`src/rtl/alu_pkg.sv`:
```
// alu_pkg
// Shared definitions for the ALU-sharing arbiter:
//   - ALU operation codes understood by the attached ALU
//   - FSM state encoding used by alu_share_arb
//   - requester identifiers (A=0, B=1) used for grant/owner bookkeeping
// No ports; imported by rr_arb2 and alu_share_arb.
package alu_pkg;

  localparam int ALU_DATA_W = 32;
  localparam int ALU_SEL_W  = 4;

  // ALU operation codes. Codes 6..15 are undefined; the ALU answers them
  // with result=0/zero=1 and this block forwards that unchanged.
  localparam logic [ALU_SEL_W-1:0] ALU_ADD = 4'd0;
  localparam logic [ALU_SEL_W-1:0] ALU_SUB = 4'd1;
  localparam logic [ALU_SEL_W-1:0] ALU_AND = 4'd2;
  localparam logic [ALU_SEL_W-1:0] ALU_OR  = 4'd3;
  localparam logic [ALU_SEL_W-1:0] ALU_XOR = 4'd4;
  localparam logic [ALU_SEL_W-1:0] ALU_SLT = 4'd5;

  // Arbiter FSM states.
  //   ST_IDLE : waiting for a request, the only state that accepts one
  //   ST_EXEC : operands are on the ALU inputs, result settles this cycle
  //   ST_RESP : captured result offered to the owning requester
  typedef enum logic [1:0] {
    ST_IDLE = 2'd0,
    ST_EXEC = 2'd1,
    ST_RESP = 2'd2
  } state_t;

  // Requester identifiers.
  typedef enum logic {
    REQ_A = 1'b0,
    REQ_B = 1'b1
  } req_id_t;

  // Bundle of the FSM-visible state, convenient for attaching checkers.
  typedef struct packed {
    state_t  state;
    req_id_t owner;
    req_id_t last_grant;
  } arb_dbg_t;

endpackage

```
`src/rtl/rr_arb2.sv`:
```
// rr_arb2
// Two-way round-robin arbiter, purely combinational.
// Ports:
//   req_a, req_b : request lines from requester A and B
//   last_grant   : requester that was served most recently (0=A, 1=B)
//   grant        : one-hot grant, bit 0 = A, bit 1 = B; all zero when idle
// With a single request, that requester wins. With both requesting, the one
// that was not served last wins, so neither side can starve the other.
module rr_arb2
  import alu_pkg::*;
(
  input  logic       req_a,
  input  logic       req_b,
  input  logic       last_grant,
  output logic [1:0] grant
);

  always_comb begin
    grant = 2'b00;
    if (req_a && req_b) begin
      grant = (last_grant == REQ_B) ? 2'b01 : 2'b10;
    end else if (req_a) begin
      grant = 2'b01;
    end else if (req_b) begin
      grant = 2'b10;
    end
  end

endmodule

```
`src/rtl/alu_share_arb.sv`:
```
// alu_share_arb
// Shares one combinational ALU between two requesters (A and B).
// Each requester has a valid/ready request channel (in1, in2, sel) and a
// valid/ready response channel (result, zero). The block arbitrates
// round-robin, registers the winner's operands onto the ALU inputs, captures
// the ALU's result/zero one cycle later and offers them to the winner.
//
// Handshake rule (both channels, both requesters): a transfer happens on a
// rising clk edge where valid and ready are both 1. The sender keeps valid
// and its payload stable until that edge; it may drop valid earlier, which
// simply withdraws the request. Ready never depends on the payload.
//
// Ports:
//   clk, rst_n                  clock, synchronous active-low reset
//   req_a_valid/ready/in1/in2/sel   request channel A
//   rsp_a_valid/ready/result/zero   response channel A
//   req_b_* / rsp_b_*               same for requester B
//   alu_in1, alu_in2, alu_sel       registered operands driven into the ALU
//   alu_result, alu_zero            combinational ALU outputs
//
// Timing: accept on edge N, EXEC during the next cycle, response valid from
// the cycle after that. With the response consumed immediately, accepts are
// at least 3 cycles apart.
module alu_share_arb
  import alu_pkg::*;
#(
  parameter int DATA_W = ALU_DATA_W,
  parameter int SEL_W  = ALU_SEL_W
) (
  input  logic              clk,
  input  logic              rst_n,

  input  logic              req_a_valid,
  output logic              req_a_ready,
  input  logic [DATA_W-1:0] req_a_in1,
  input  logic [DATA_W-1:0] req_a_in2,
  input  logic [SEL_W-1:0]  req_a_sel,
  output logic              rsp_a_valid,
  input  logic              rsp_a_ready,
  output logic [DATA_W-1:0] rsp_a_result,
  output logic              rsp_a_zero,

  input  logic              req_b_valid,
  output logic              req_b_ready,
  input  logic [DATA_W-1:0] req_b_in1,
  input  logic [DATA_W-1:0] req_b_in2,
  input  logic [SEL_W-1:0]  req_b_sel,
  output logic              rsp_b_valid,
  input  logic              rsp_b_ready,
  output logic [DATA_W-1:0] rsp_b_result,
  output logic              rsp_b_zero,

  output logic [DATA_W-1:0] alu_in1,
  output logic [DATA_W-1:0] alu_in2,
  output logic [SEL_W-1:0]  alu_sel,
  input  logic [DATA_W-1:0] alu_result,
  input  logic              alu_zero
);

  // ---------------------------------------------------------------------
  // State
  // ---------------------------------------------------------------------
  state_t            state;
  state_t            state_nxt;
  req_id_t           owner;       // requester whose operation is in flight
  req_id_t           last_grant;  // requester served most recently
  logic [DATA_W-1:0] rsp_result_q;
  logic              rsp_zero_q;

  // Debug view of the control state, for attaching checkers.
  arb_dbg_t          dbg;
  assign dbg = '{state: state, owner: owner, last_grant: last_grant};

  // ---------------------------------------------------------------------
  // Arbitration
  // ---------------------------------------------------------------------
  logic [1:0] grant;
  logic       accept_a;
  logic       accept_b;
  logic       rsp_fire;

  rr_arb2 u_rr_arb2 (
    .req_a      (req_a_valid),
    .req_b      (req_b_valid),
    .last_grant (last_grant),
    .grant      (grant)
  );

  assign accept_a = req_a_valid && req_a_ready;
  assign accept_b = req_b_valid && req_b_ready;

  // Response consumed by whichever requester owns the current operation.
  assign rsp_fire = (owner == REQ_A) ? rsp_a_ready : rsp_b_ready;

  // ---------------------------------------------------------------------
  // FSM: state register
  // ---------------------------------------------------------------------
  always_ff @(posedge clk) begin
    if (!rst_n) begin
      state <= ST_IDLE;
    end else begin
      state <= state_nxt;
    end
  end

  // ---------------------------------------------------------------------
  // FSM: next-state logic
  // ---------------------------------------------------------------------
  always_comb begin
    state_nxt = state;
    case (state)
      ST_IDLE: begin
        if (accept_a || accept_b) begin
          state_nxt = ST_EXEC;
        end
      end
      ST_EXEC: begin
        state_nxt = ST_RESP;
      end
      ST_RESP: begin
        if (rsp_fire) begin
          state_nxt = ST_IDLE;
        end
      end
      default: begin
        state_nxt = ST_IDLE;
      end
    endcase
  end

  // ---------------------------------------------------------------------
  // FSM: outputs
  // Gated by rst_n so nothing handshakes while reset is being applied,
  // even before the reset edge has cleared the state register.
  // ---------------------------------------------------------------------
  always_comb begin
    req_a_ready = 1'b0;
    req_b_ready = 1'b0;
    rsp_a_valid = 1'b0;
    rsp_b_valid = 1'b0;
    if (rst_n) begin
      case (state)
        ST_IDLE: begin
          req_a_ready = grant[0];
          req_b_ready = grant[1];
        end
        ST_RESP: begin
          rsp_a_valid = (owner == REQ_A);
          rsp_b_valid = (owner == REQ_B);
        end
        default: begin
        end
      endcase
    end
  end

  // Both response channels show the same captured value; valid tells the
  // owner apart.
  assign rsp_a_result = rsp_result_q;
  assign rsp_a_zero   = rsp_zero_q;
  assign rsp_b_result = rsp_result_q;
  assign rsp_b_zero   = rsp_zero_q;

  // ---------------------------------------------------------------------
  // Operand, response and bookkeeping registers
  // The ALU operand registers keep their last value after an operation;
  // they only change on the next accept.
  // ---------------------------------------------------------------------
  always_ff @(posedge clk) begin
    if (!rst_n) begin
      alu_in1      <= '0;
      alu_in2      <= '0;
      alu_sel      <= '0;
      rsp_result_q <= '0;
      rsp_zero_q   <= 1'b0;
      owner        <= REQ_A;
      last_grant   <= REQ_B;
    end else begin
      if (accept_a) begin
        alu_in1 <= req_a_in1;
        alu_in2 <= req_a_in2;
        alu_sel <= req_a_sel;
        owner   <= REQ_A;
      end else if (accept_b) begin
        alu_in1 <= req_b_in1;
        alu_in2 <= req_b_in2;
        alu_sel <= req_b_sel;
        owner   <= REQ_B;
      end

      // Operands have been stable on the ALU for the whole EXEC cycle.
      if (state == ST_EXEC) begin
        rsp_result_q <= alu_result;
        rsp_zero_q   <= alu_zero;
      end

      // Fairness is updated only once the owner has taken its response.
      if ((state == ST_RESP) && rsp_fire) begin
        last_grant <= owner;
      end
    end
  end

endmodule

```
`config.mk`:
```
export PLATFORM = ihp-sg13g2
export DESIGN_NAME = alu_share_arb
export DESIGN_NICKNAME = d
export VERILOG_FILES = /design/src/rtl/alu_pkg.sv /design/src/rtl/rr_arb2.sv /design/src/rtl/alu_share_arb.sv
export SDC_FILE = /design/constraint.sdc
export NUM_CORES = 1
export LEC_CHECK = 0
export BUFFER_PORTS_ARGS = -buffer_cell sg13g2_buf_2
export CAP_MARGIN = 20
export CORE_ASPECT_RATIO = 1.5
export CORE_MARGIN = 20
export CORE_UTILIZATION = 25
export CTS_BUF_LIST = sg13g2_buf_8
export DETAILED_ROUTE_END_ITERATION = 8
export MAX_ROUTING_LAYER = Metal4
export PLACE_DENSITY_LB_ADDON = 0.05
export REMOVE_ABC_BUFFERS = 1
export SLEW_MARGIN = 10
export SYNTH_ARGS = -nofsm -noshare
export SYNTH_HDL_FRONTEND = slang
export SYNTH_SLANG_ARGS = --single-unit
```
`constraint.sdc`:
```
create_clock -name clk -period 1.15 [get_ports clk]
set_input_delay 0.115 -clock clk [delete_from_list [all_inputs] [get_ports clk]]
set_output_delay 0.115 -clock clk [all_outputs]
set_load 0.05 [all_outputs]
```
==> results of run 1 <==
==> layout make-up <==
cell class              count  share of cell area (%)
inverters                   6                  0.3750
tie cells                 105                   5.431
multi-input cells         393                   25.02
repair buffers            421                   29.36
flip-flops and latches    105                   36.68
clock buffers              17                   2.858
clock inverters             7                  0.2715
==> cell usage in the layout (no fill, tap or decap) <==
master	count
nor3_2	1
nand3_1	2
nand2b_1	2
a21oi_1	153
nand2_1	103
buf_16	4
buf_4	12
buf_8	31
o21ai_1	103
a21oi_2	20
nand4_1	1
nor2_1	2
dfrbpq_2	2
buf_2	329
buf_1	62
inv_4	1
inv_8	1
inv_1	10
nor2b_2	2
or2_1	1
a21o_1	1
and3_1	2
dfrbpq_1	103
inv_2	1
tiehi	105
==> per-layer routing <==
layer   share of wire, %  vias up
Metal2                47     2441
Metal4              0.55        0
Metal1                 -     2901
Metal5                 0        -
Metal3                52       26
==> worst max-delay path, delay by kind of cell (launching register included) <==
| kind | cells | cell delay (ps) |
|---|---|---|
| simple gates | 2 | 210 |
| compound gates | 2 | 150 |
| flops | 1 | 180 |
| buf+inv | 5 | 450 |
==> worst max path at each step <==
stage                       end  slack [ps]
floorplan            alu_in1[0]       -2370
global placement    alu_in2[25]          40
detailed placement  alu_in1[25]         -10
CTS                 req_a_ready         -30
global route        req_a_ready         -80
finish              alu_in1[10]          30
==> registers in the layout, summed over array words and instances (netlist names) <==
signal        flops
alu_in1          32
alu_sel           4
alu_in2          32
state             2
rsp_a_result     32
owner             1
rsp_a_zero        1
last_grant        1
==> power breakdown <==
part / internal [uW] / switching (uW)
logic: 711 / 1310
clock network: 1100 / 949
registers: 5330 / 120
==> stage by stage <==
stage | total power (uW) | std cells | hold slack, ps
final | 9523 | 1054 | 41.84
after global routing | 9930 | 1054 | 12.42
after CTS | 9621 | 1051 | 14.89
after detailed placement | 7491 | 1022 | 286.2
after global placement | 7498 | 1022 | 283.7
after floorplan | 6611 | 609 | 180.4
==> cells by family (layout without fill, tap and decap cells) <==
family / count (synthesis) / in the layout / share of synthesized area (%)
DFF: 105 / 105 / 54.10
other: 1 / 105 / 0.07634
and+or+nand+nor: 116 / 116 / 9.198
buffers and inverters: 91 / 451 / 9.008
AOI/OAI and AO/OA: 277 / 277 / 27.61
==> repair_timing <==
action / CTS / global route
gates resized for setup: 13 / 16
setup buffers: 5 / 4
pin swaps: 1 / 2
gates cloned: 0 / 0
setup endpoints to repair: 4 / 37
endpoints found under the hold margin: 0 / 0
==> impl_metrics.json, run 1 <==
{
  "status": "finished, violations left",
  "violations": "max-fanout violations",
  "relSlewSlack_pct": 92.23,
  "crit_fanout": 8,
  "path_class": "register to register",
  "grtUsagemetal2_pct": 16.16,
  "leakage_uw": 1.518,
  "synth_top_area_cell": "dfrbpq_1",
  "finalWirelength_mm": 31.35,
  "pre_cts_ws_ps": -13.18,
  "place_area_sq_um": 13360,
  "route.metal3.wl_mm": 16.35,
  "cts_made_buffers": 17,
  "drive_gt1_share_pct": 38.33,
  "synth_most_common_cell": "a21oi_1",
  "synth_area_sq_um": 9507,
  "yosys-top-cells-area": "dfrbpq_1, a21oi_1, o21ai_1, nand2_1, buf_1",
  "path_clk_slew_ps": 30,
  "use_metal3_pct": 13.66,
  "final.setup.tns_ps": 0,
  "die_area_sq_um": 55550,
  "wl_metal2_mm": 14.83,
  "hp-start": "req_b_in2[24]",
  "crit_path_start": "last_grant",
  "diodes": 0,
  "yosys_warnings": 1,
  "clk_latency_ps": 240,
  "min_path_type": "primary input to register",
  "grt_busiest_layer": "Metal2",
  "track_usage_pct": 10.26,
  "period_needed_ps": 1124,
  "setup_violations": 0,
  "antenna_found_initial": 0,
  "final_net_count": 1224,
  "slowest_stage": "dfrbpq_1",
  "tightest_slew_ps": 194.8,
  "whs_endpoint": "alu_in2[24]",
  "drv_fanout": 1,
  "maxSlewViolCount": 0,
  "skew_ps": 3.099,
  "num-fill-cells": 2505,
  "fin_util_pct": 37.69,
  "max-clock-path-buffers": 2,
  "max_stage_delay_ps": 180,
  "fin_ws_ps": 25.82,
  "ff_latch_area_sq_um": 5147,
  "wl_metal4_um": 171,
  "synthDistinctLibCells": 23,
  "ys.flop_type": "dfrbpq_1",
  "initial_core_util_pct": 25.53,
  "worstRegToRegCells": 9,
  "routedWlPerCell_um": 29.74,
  "grt_overflow": 0,
  "r2r_slack_ps": 30,
  "syn_avg_cell_area_sq_um": 16.11,
  "area_growth_pct": 47.60,
  "vias": 5368,
  "reg2reg_to": "alu_in1[10]",
  "synth.top_cells.by_count": "a21oi_1, dfrbpq_1, nand2_1, o21ai_1, buf_1",
  "endpoint_kind": "register",
  "hold_viol": 0,
  "arrival_ps": 1240,
  "netlist.area_leader.share_pct": 54.10,
  "first_iter_violations": 169,
  "grt.metal4_usage_pct": 0,
  "multiInputGateArea_sq_um": 3511,
  "start_kind": "register",
  "path_cells": "nand2b_1 > nand4_1 > buf_2 > inv_8 > buf_2 > buf_8 > buf_8 > a21oi_1 > a21oi_1",
  "hold_depth": 3,
  "syn_inst": 590,
  "grt_pass1_wl_mm": 44.68,
  "crit_required_ps": 1260,
  "rsz0062_at_grt": "true",
  "r2r_start": "last_grant",
  "taps": 0,
  "cts_max_level": 4,
  "grt_max_degree": 17,
  "drv_cap": 0,
  "design_area_sq_um": 14030,
  "grt_pass1_vias": 6064,
  "first_pass_iters": 4,
  "fp.coreArea_sq_um": 37240,
  "tritoncts": "built",
  "ys_ff_latch": 105,
  "row_count": 62,
  "hold_buffers": 0,
  "place_congestion": 0.7458,
  "postRouteAntennaNets": 0,
  "fp.dieH_um": 278.8,
  "hpwl_mm": 26.61,
  "io_buffers": 312,
  "power_density_nw_per_um2": 678.6,
  "max_clock_freq_ghz": 0.8895,
  "fin_crit_sh_pct": 97.76,
  "synth-seq-area-share_pct": 54.10,
  "cts_root_buf": "buf_8",
  "via_per_inst": 5.093,
  "ir_worst_vdd_mv": 8.149,
  "die_w_um": 199.2,
  "clock_sinks": 105,
  "drc": 0,
  "ios": 313
}
(Power assumes the default switching activity.)
==> inputs of run 2 (changes only) <==
CORE_MARGIN = not set   (was 20)
==> impl_metrics.json, run 2 (synthesis gave the netlist of run 1 again) <==
{
  "status": "finished, violations left",
  "violations": "max-fanout violations",
  "setup_violations": 0,
  "track_usage_pct": 10.41,
  "cts_max_level": 4,
  "antenna_found_initial": 0,
  "clockPowerShare_pct": 21.4,
  "cts_root_buf": "buf_8",
  "switching_share_pct": 25.08,
  "area_growth_pct": 50.08,
  "row_count": 62,
  "die_w_um": 194.2,
  "clk_latency_ps": 240,
  "tritoncts": "built",
  "postRouteAntennaNets": 0,
  "p_sw_uw": 2410,
  "p_total_uw": 9613,
  "most-common-layout-cells": "buf_2, a21oi_1, tiehi, nand2_1, o21ai_1",
  "hpwl_mm": 26.11,
  "min_path_type": "primary input to register",
  "hold_depth": 3,
  "finalWirelength_mm": 31.22,
  "fp.coreArea_sq_um": 37240,
  "arrival_ps": 1180,
  "fin_ws_ps": 79.02,
  "drc": 0,
  "cp_num_cells": 9,
  "rsz0062_at_grt": "true",
  "routedWlPerCell_um": 29.70,
  "crit_family": "buffers and inverters",
  "holdWs_ps": 38.88,
  "max-clock-path-buffers": 2,
  "taps": 0,
  "ir_worst_vdd_mv": 5.504,
  "crit_required_ps": 1260,
  "pre_cts_ws_ps": -4.130,
  "die_area_sq_um": 53190,
  "period_needed_ps": 1071,
  "p_seq_share_pct": 56.7,
  "path_cells": "nand2b_1 > nand4_1 > buf_4 > inv_8 > buf_8 > buf_16 > buf_8 > a21oi_1 > a21oi_1",
  "final.setup.tns_ps": 0,
  "final_net_count": 1221,
  "first_pass_iters": 4,
  "initial_core_util_pct": 25.53,
  "wl_metal2_mm": 15.26,
  "relSlewSlack_pct": 92.38,
  "first_iter_violations": 179,
  "leakage_uw": 1.511,
  "grt_max_degree": 17,
  "wl_metal4_um": 453,
  "drv_cap": 0,
  "power_density_nw_per_um2": 673.7,
  "drive_gt1_share_pct": 39.87,
  "placed_cells": 1019,
  "route.metal3.wl_mm": 15.50,
  "path_class": "register to register",
  "fin_cells": 1051,
  "drv_fanout": 1,
  "fp.dieH_um": 273.8,
  "hold_viol": 0,
  "via_per_inst": 5.078,
  "final_common_cell": "buf_2",
  "vias": 5337,
  "grt_overflow": 0,
  "p_int_uw": 7201,
  "crit_fanout": 8,
  "grt_pass1_vias": 6105,
  "worstRegToRegCells": 9,
  "ios": 313,
  "maxSlewViolCount": 0,
  "path_clk_slew_ps": 40,
  "tightest_slew_ps": 191.2,
  "clock_sinks": 105,
  "slowest_stage": "dfrbpq_2",
  "grt_pass1_wl_mm": 44.45,
  "diodes": 0,
  "place_congestion": 0.7405,
  "start_kind": "register",
  "endpoint_kind": "register",
  "cts_made_buffers": 17,
  "fin_crit_sh_pct": 93.13,
  "skew_ps": 3.149,
  "path_buf_inv": 5,
  "max_clock_freq_ghz": 0.9337,
  "max_stage_delay_ps": 190,
  "top_layer_used": "Metal4",
  "power_frac_comb_pct": 21.9,
  "io_buffers": 312
}
==> run 2: changes by cell type in the layout (fill, tap and decap cells not counted), sizes merged <==
cell | before | now
buf | 438 | 435
==> run 2: area by class of cell <==
class                   instances  area, sq um
flip-flops and latches        105         5149
clock buffers                  17        401.0
clock inverters                 7        38.10
tie cells                     105        762.0
fillers                      2496        22970
multi-input cells             393         3538
repair buffers                418         4302
inverters                       6        78.02
==> run 2: per-layer routing <==
metal	global-route usage, %	up-vias
Metal2	17.05	2402
Metal5	-	-
Metal1	-	2896
Metal4	0.1440	0
Metal3	13.41	39
==> run 2: path summary, 6_finish.rpt <==
| path | startpoint | end | slack, ps |
|---|---|---|---|
| min reg2reg | rsp_a_result[21] | rsp_a_result[21] | 320 |
| max reg2reg | last_grant | alu_in1[22] | 80 |
| max | last_grant | alu_in1[22] | 80 |
| min | req_b_in1[28] | alu_in1[28] | 40 |
==> run 2: metrics by stage <==
stage,cell area (sq um),utilization [%]
floorplan,9457,-
global placement,13520,36.32
detailed placement,13520,36.32
CTS,14130,37.95
global route,14270,38.32
finish,14270,38.32
==> run 2: power by group through the flow <==
stage | Sequential (uW) | Clock (uW) | Combinational [uW]
5_1_grt | 5480 | 2280 | 2260
4_1_cts | 5460 | 2150 | 2080
2_1_floorplan | 6080 | 0 | 533
3_5_place_dp | 5510 | 0 | 2040
3_3_place_gp | 5500 | 0 | 2050
6_report | 5460 | 2060 | 2100
==> run 2: timing repair <==
action	4_1_cts	5_1_grt
pin swaps	1	11
endpoints found under the setup margin	4	64
hold buffers	0	0
gates resized for setup	16	27
setup buffers	6	3
==> run 2: worst register-to-register path: stages, from the launching register on <==
cell	delay (ps)
dfrbpq_2	190
nand2b_1	70
nand4_1	150
buf_4	130
inv_8	40
buf_8	70
buf_16	70
buf_8	80
a21oi_1	70
a21oi_1	80
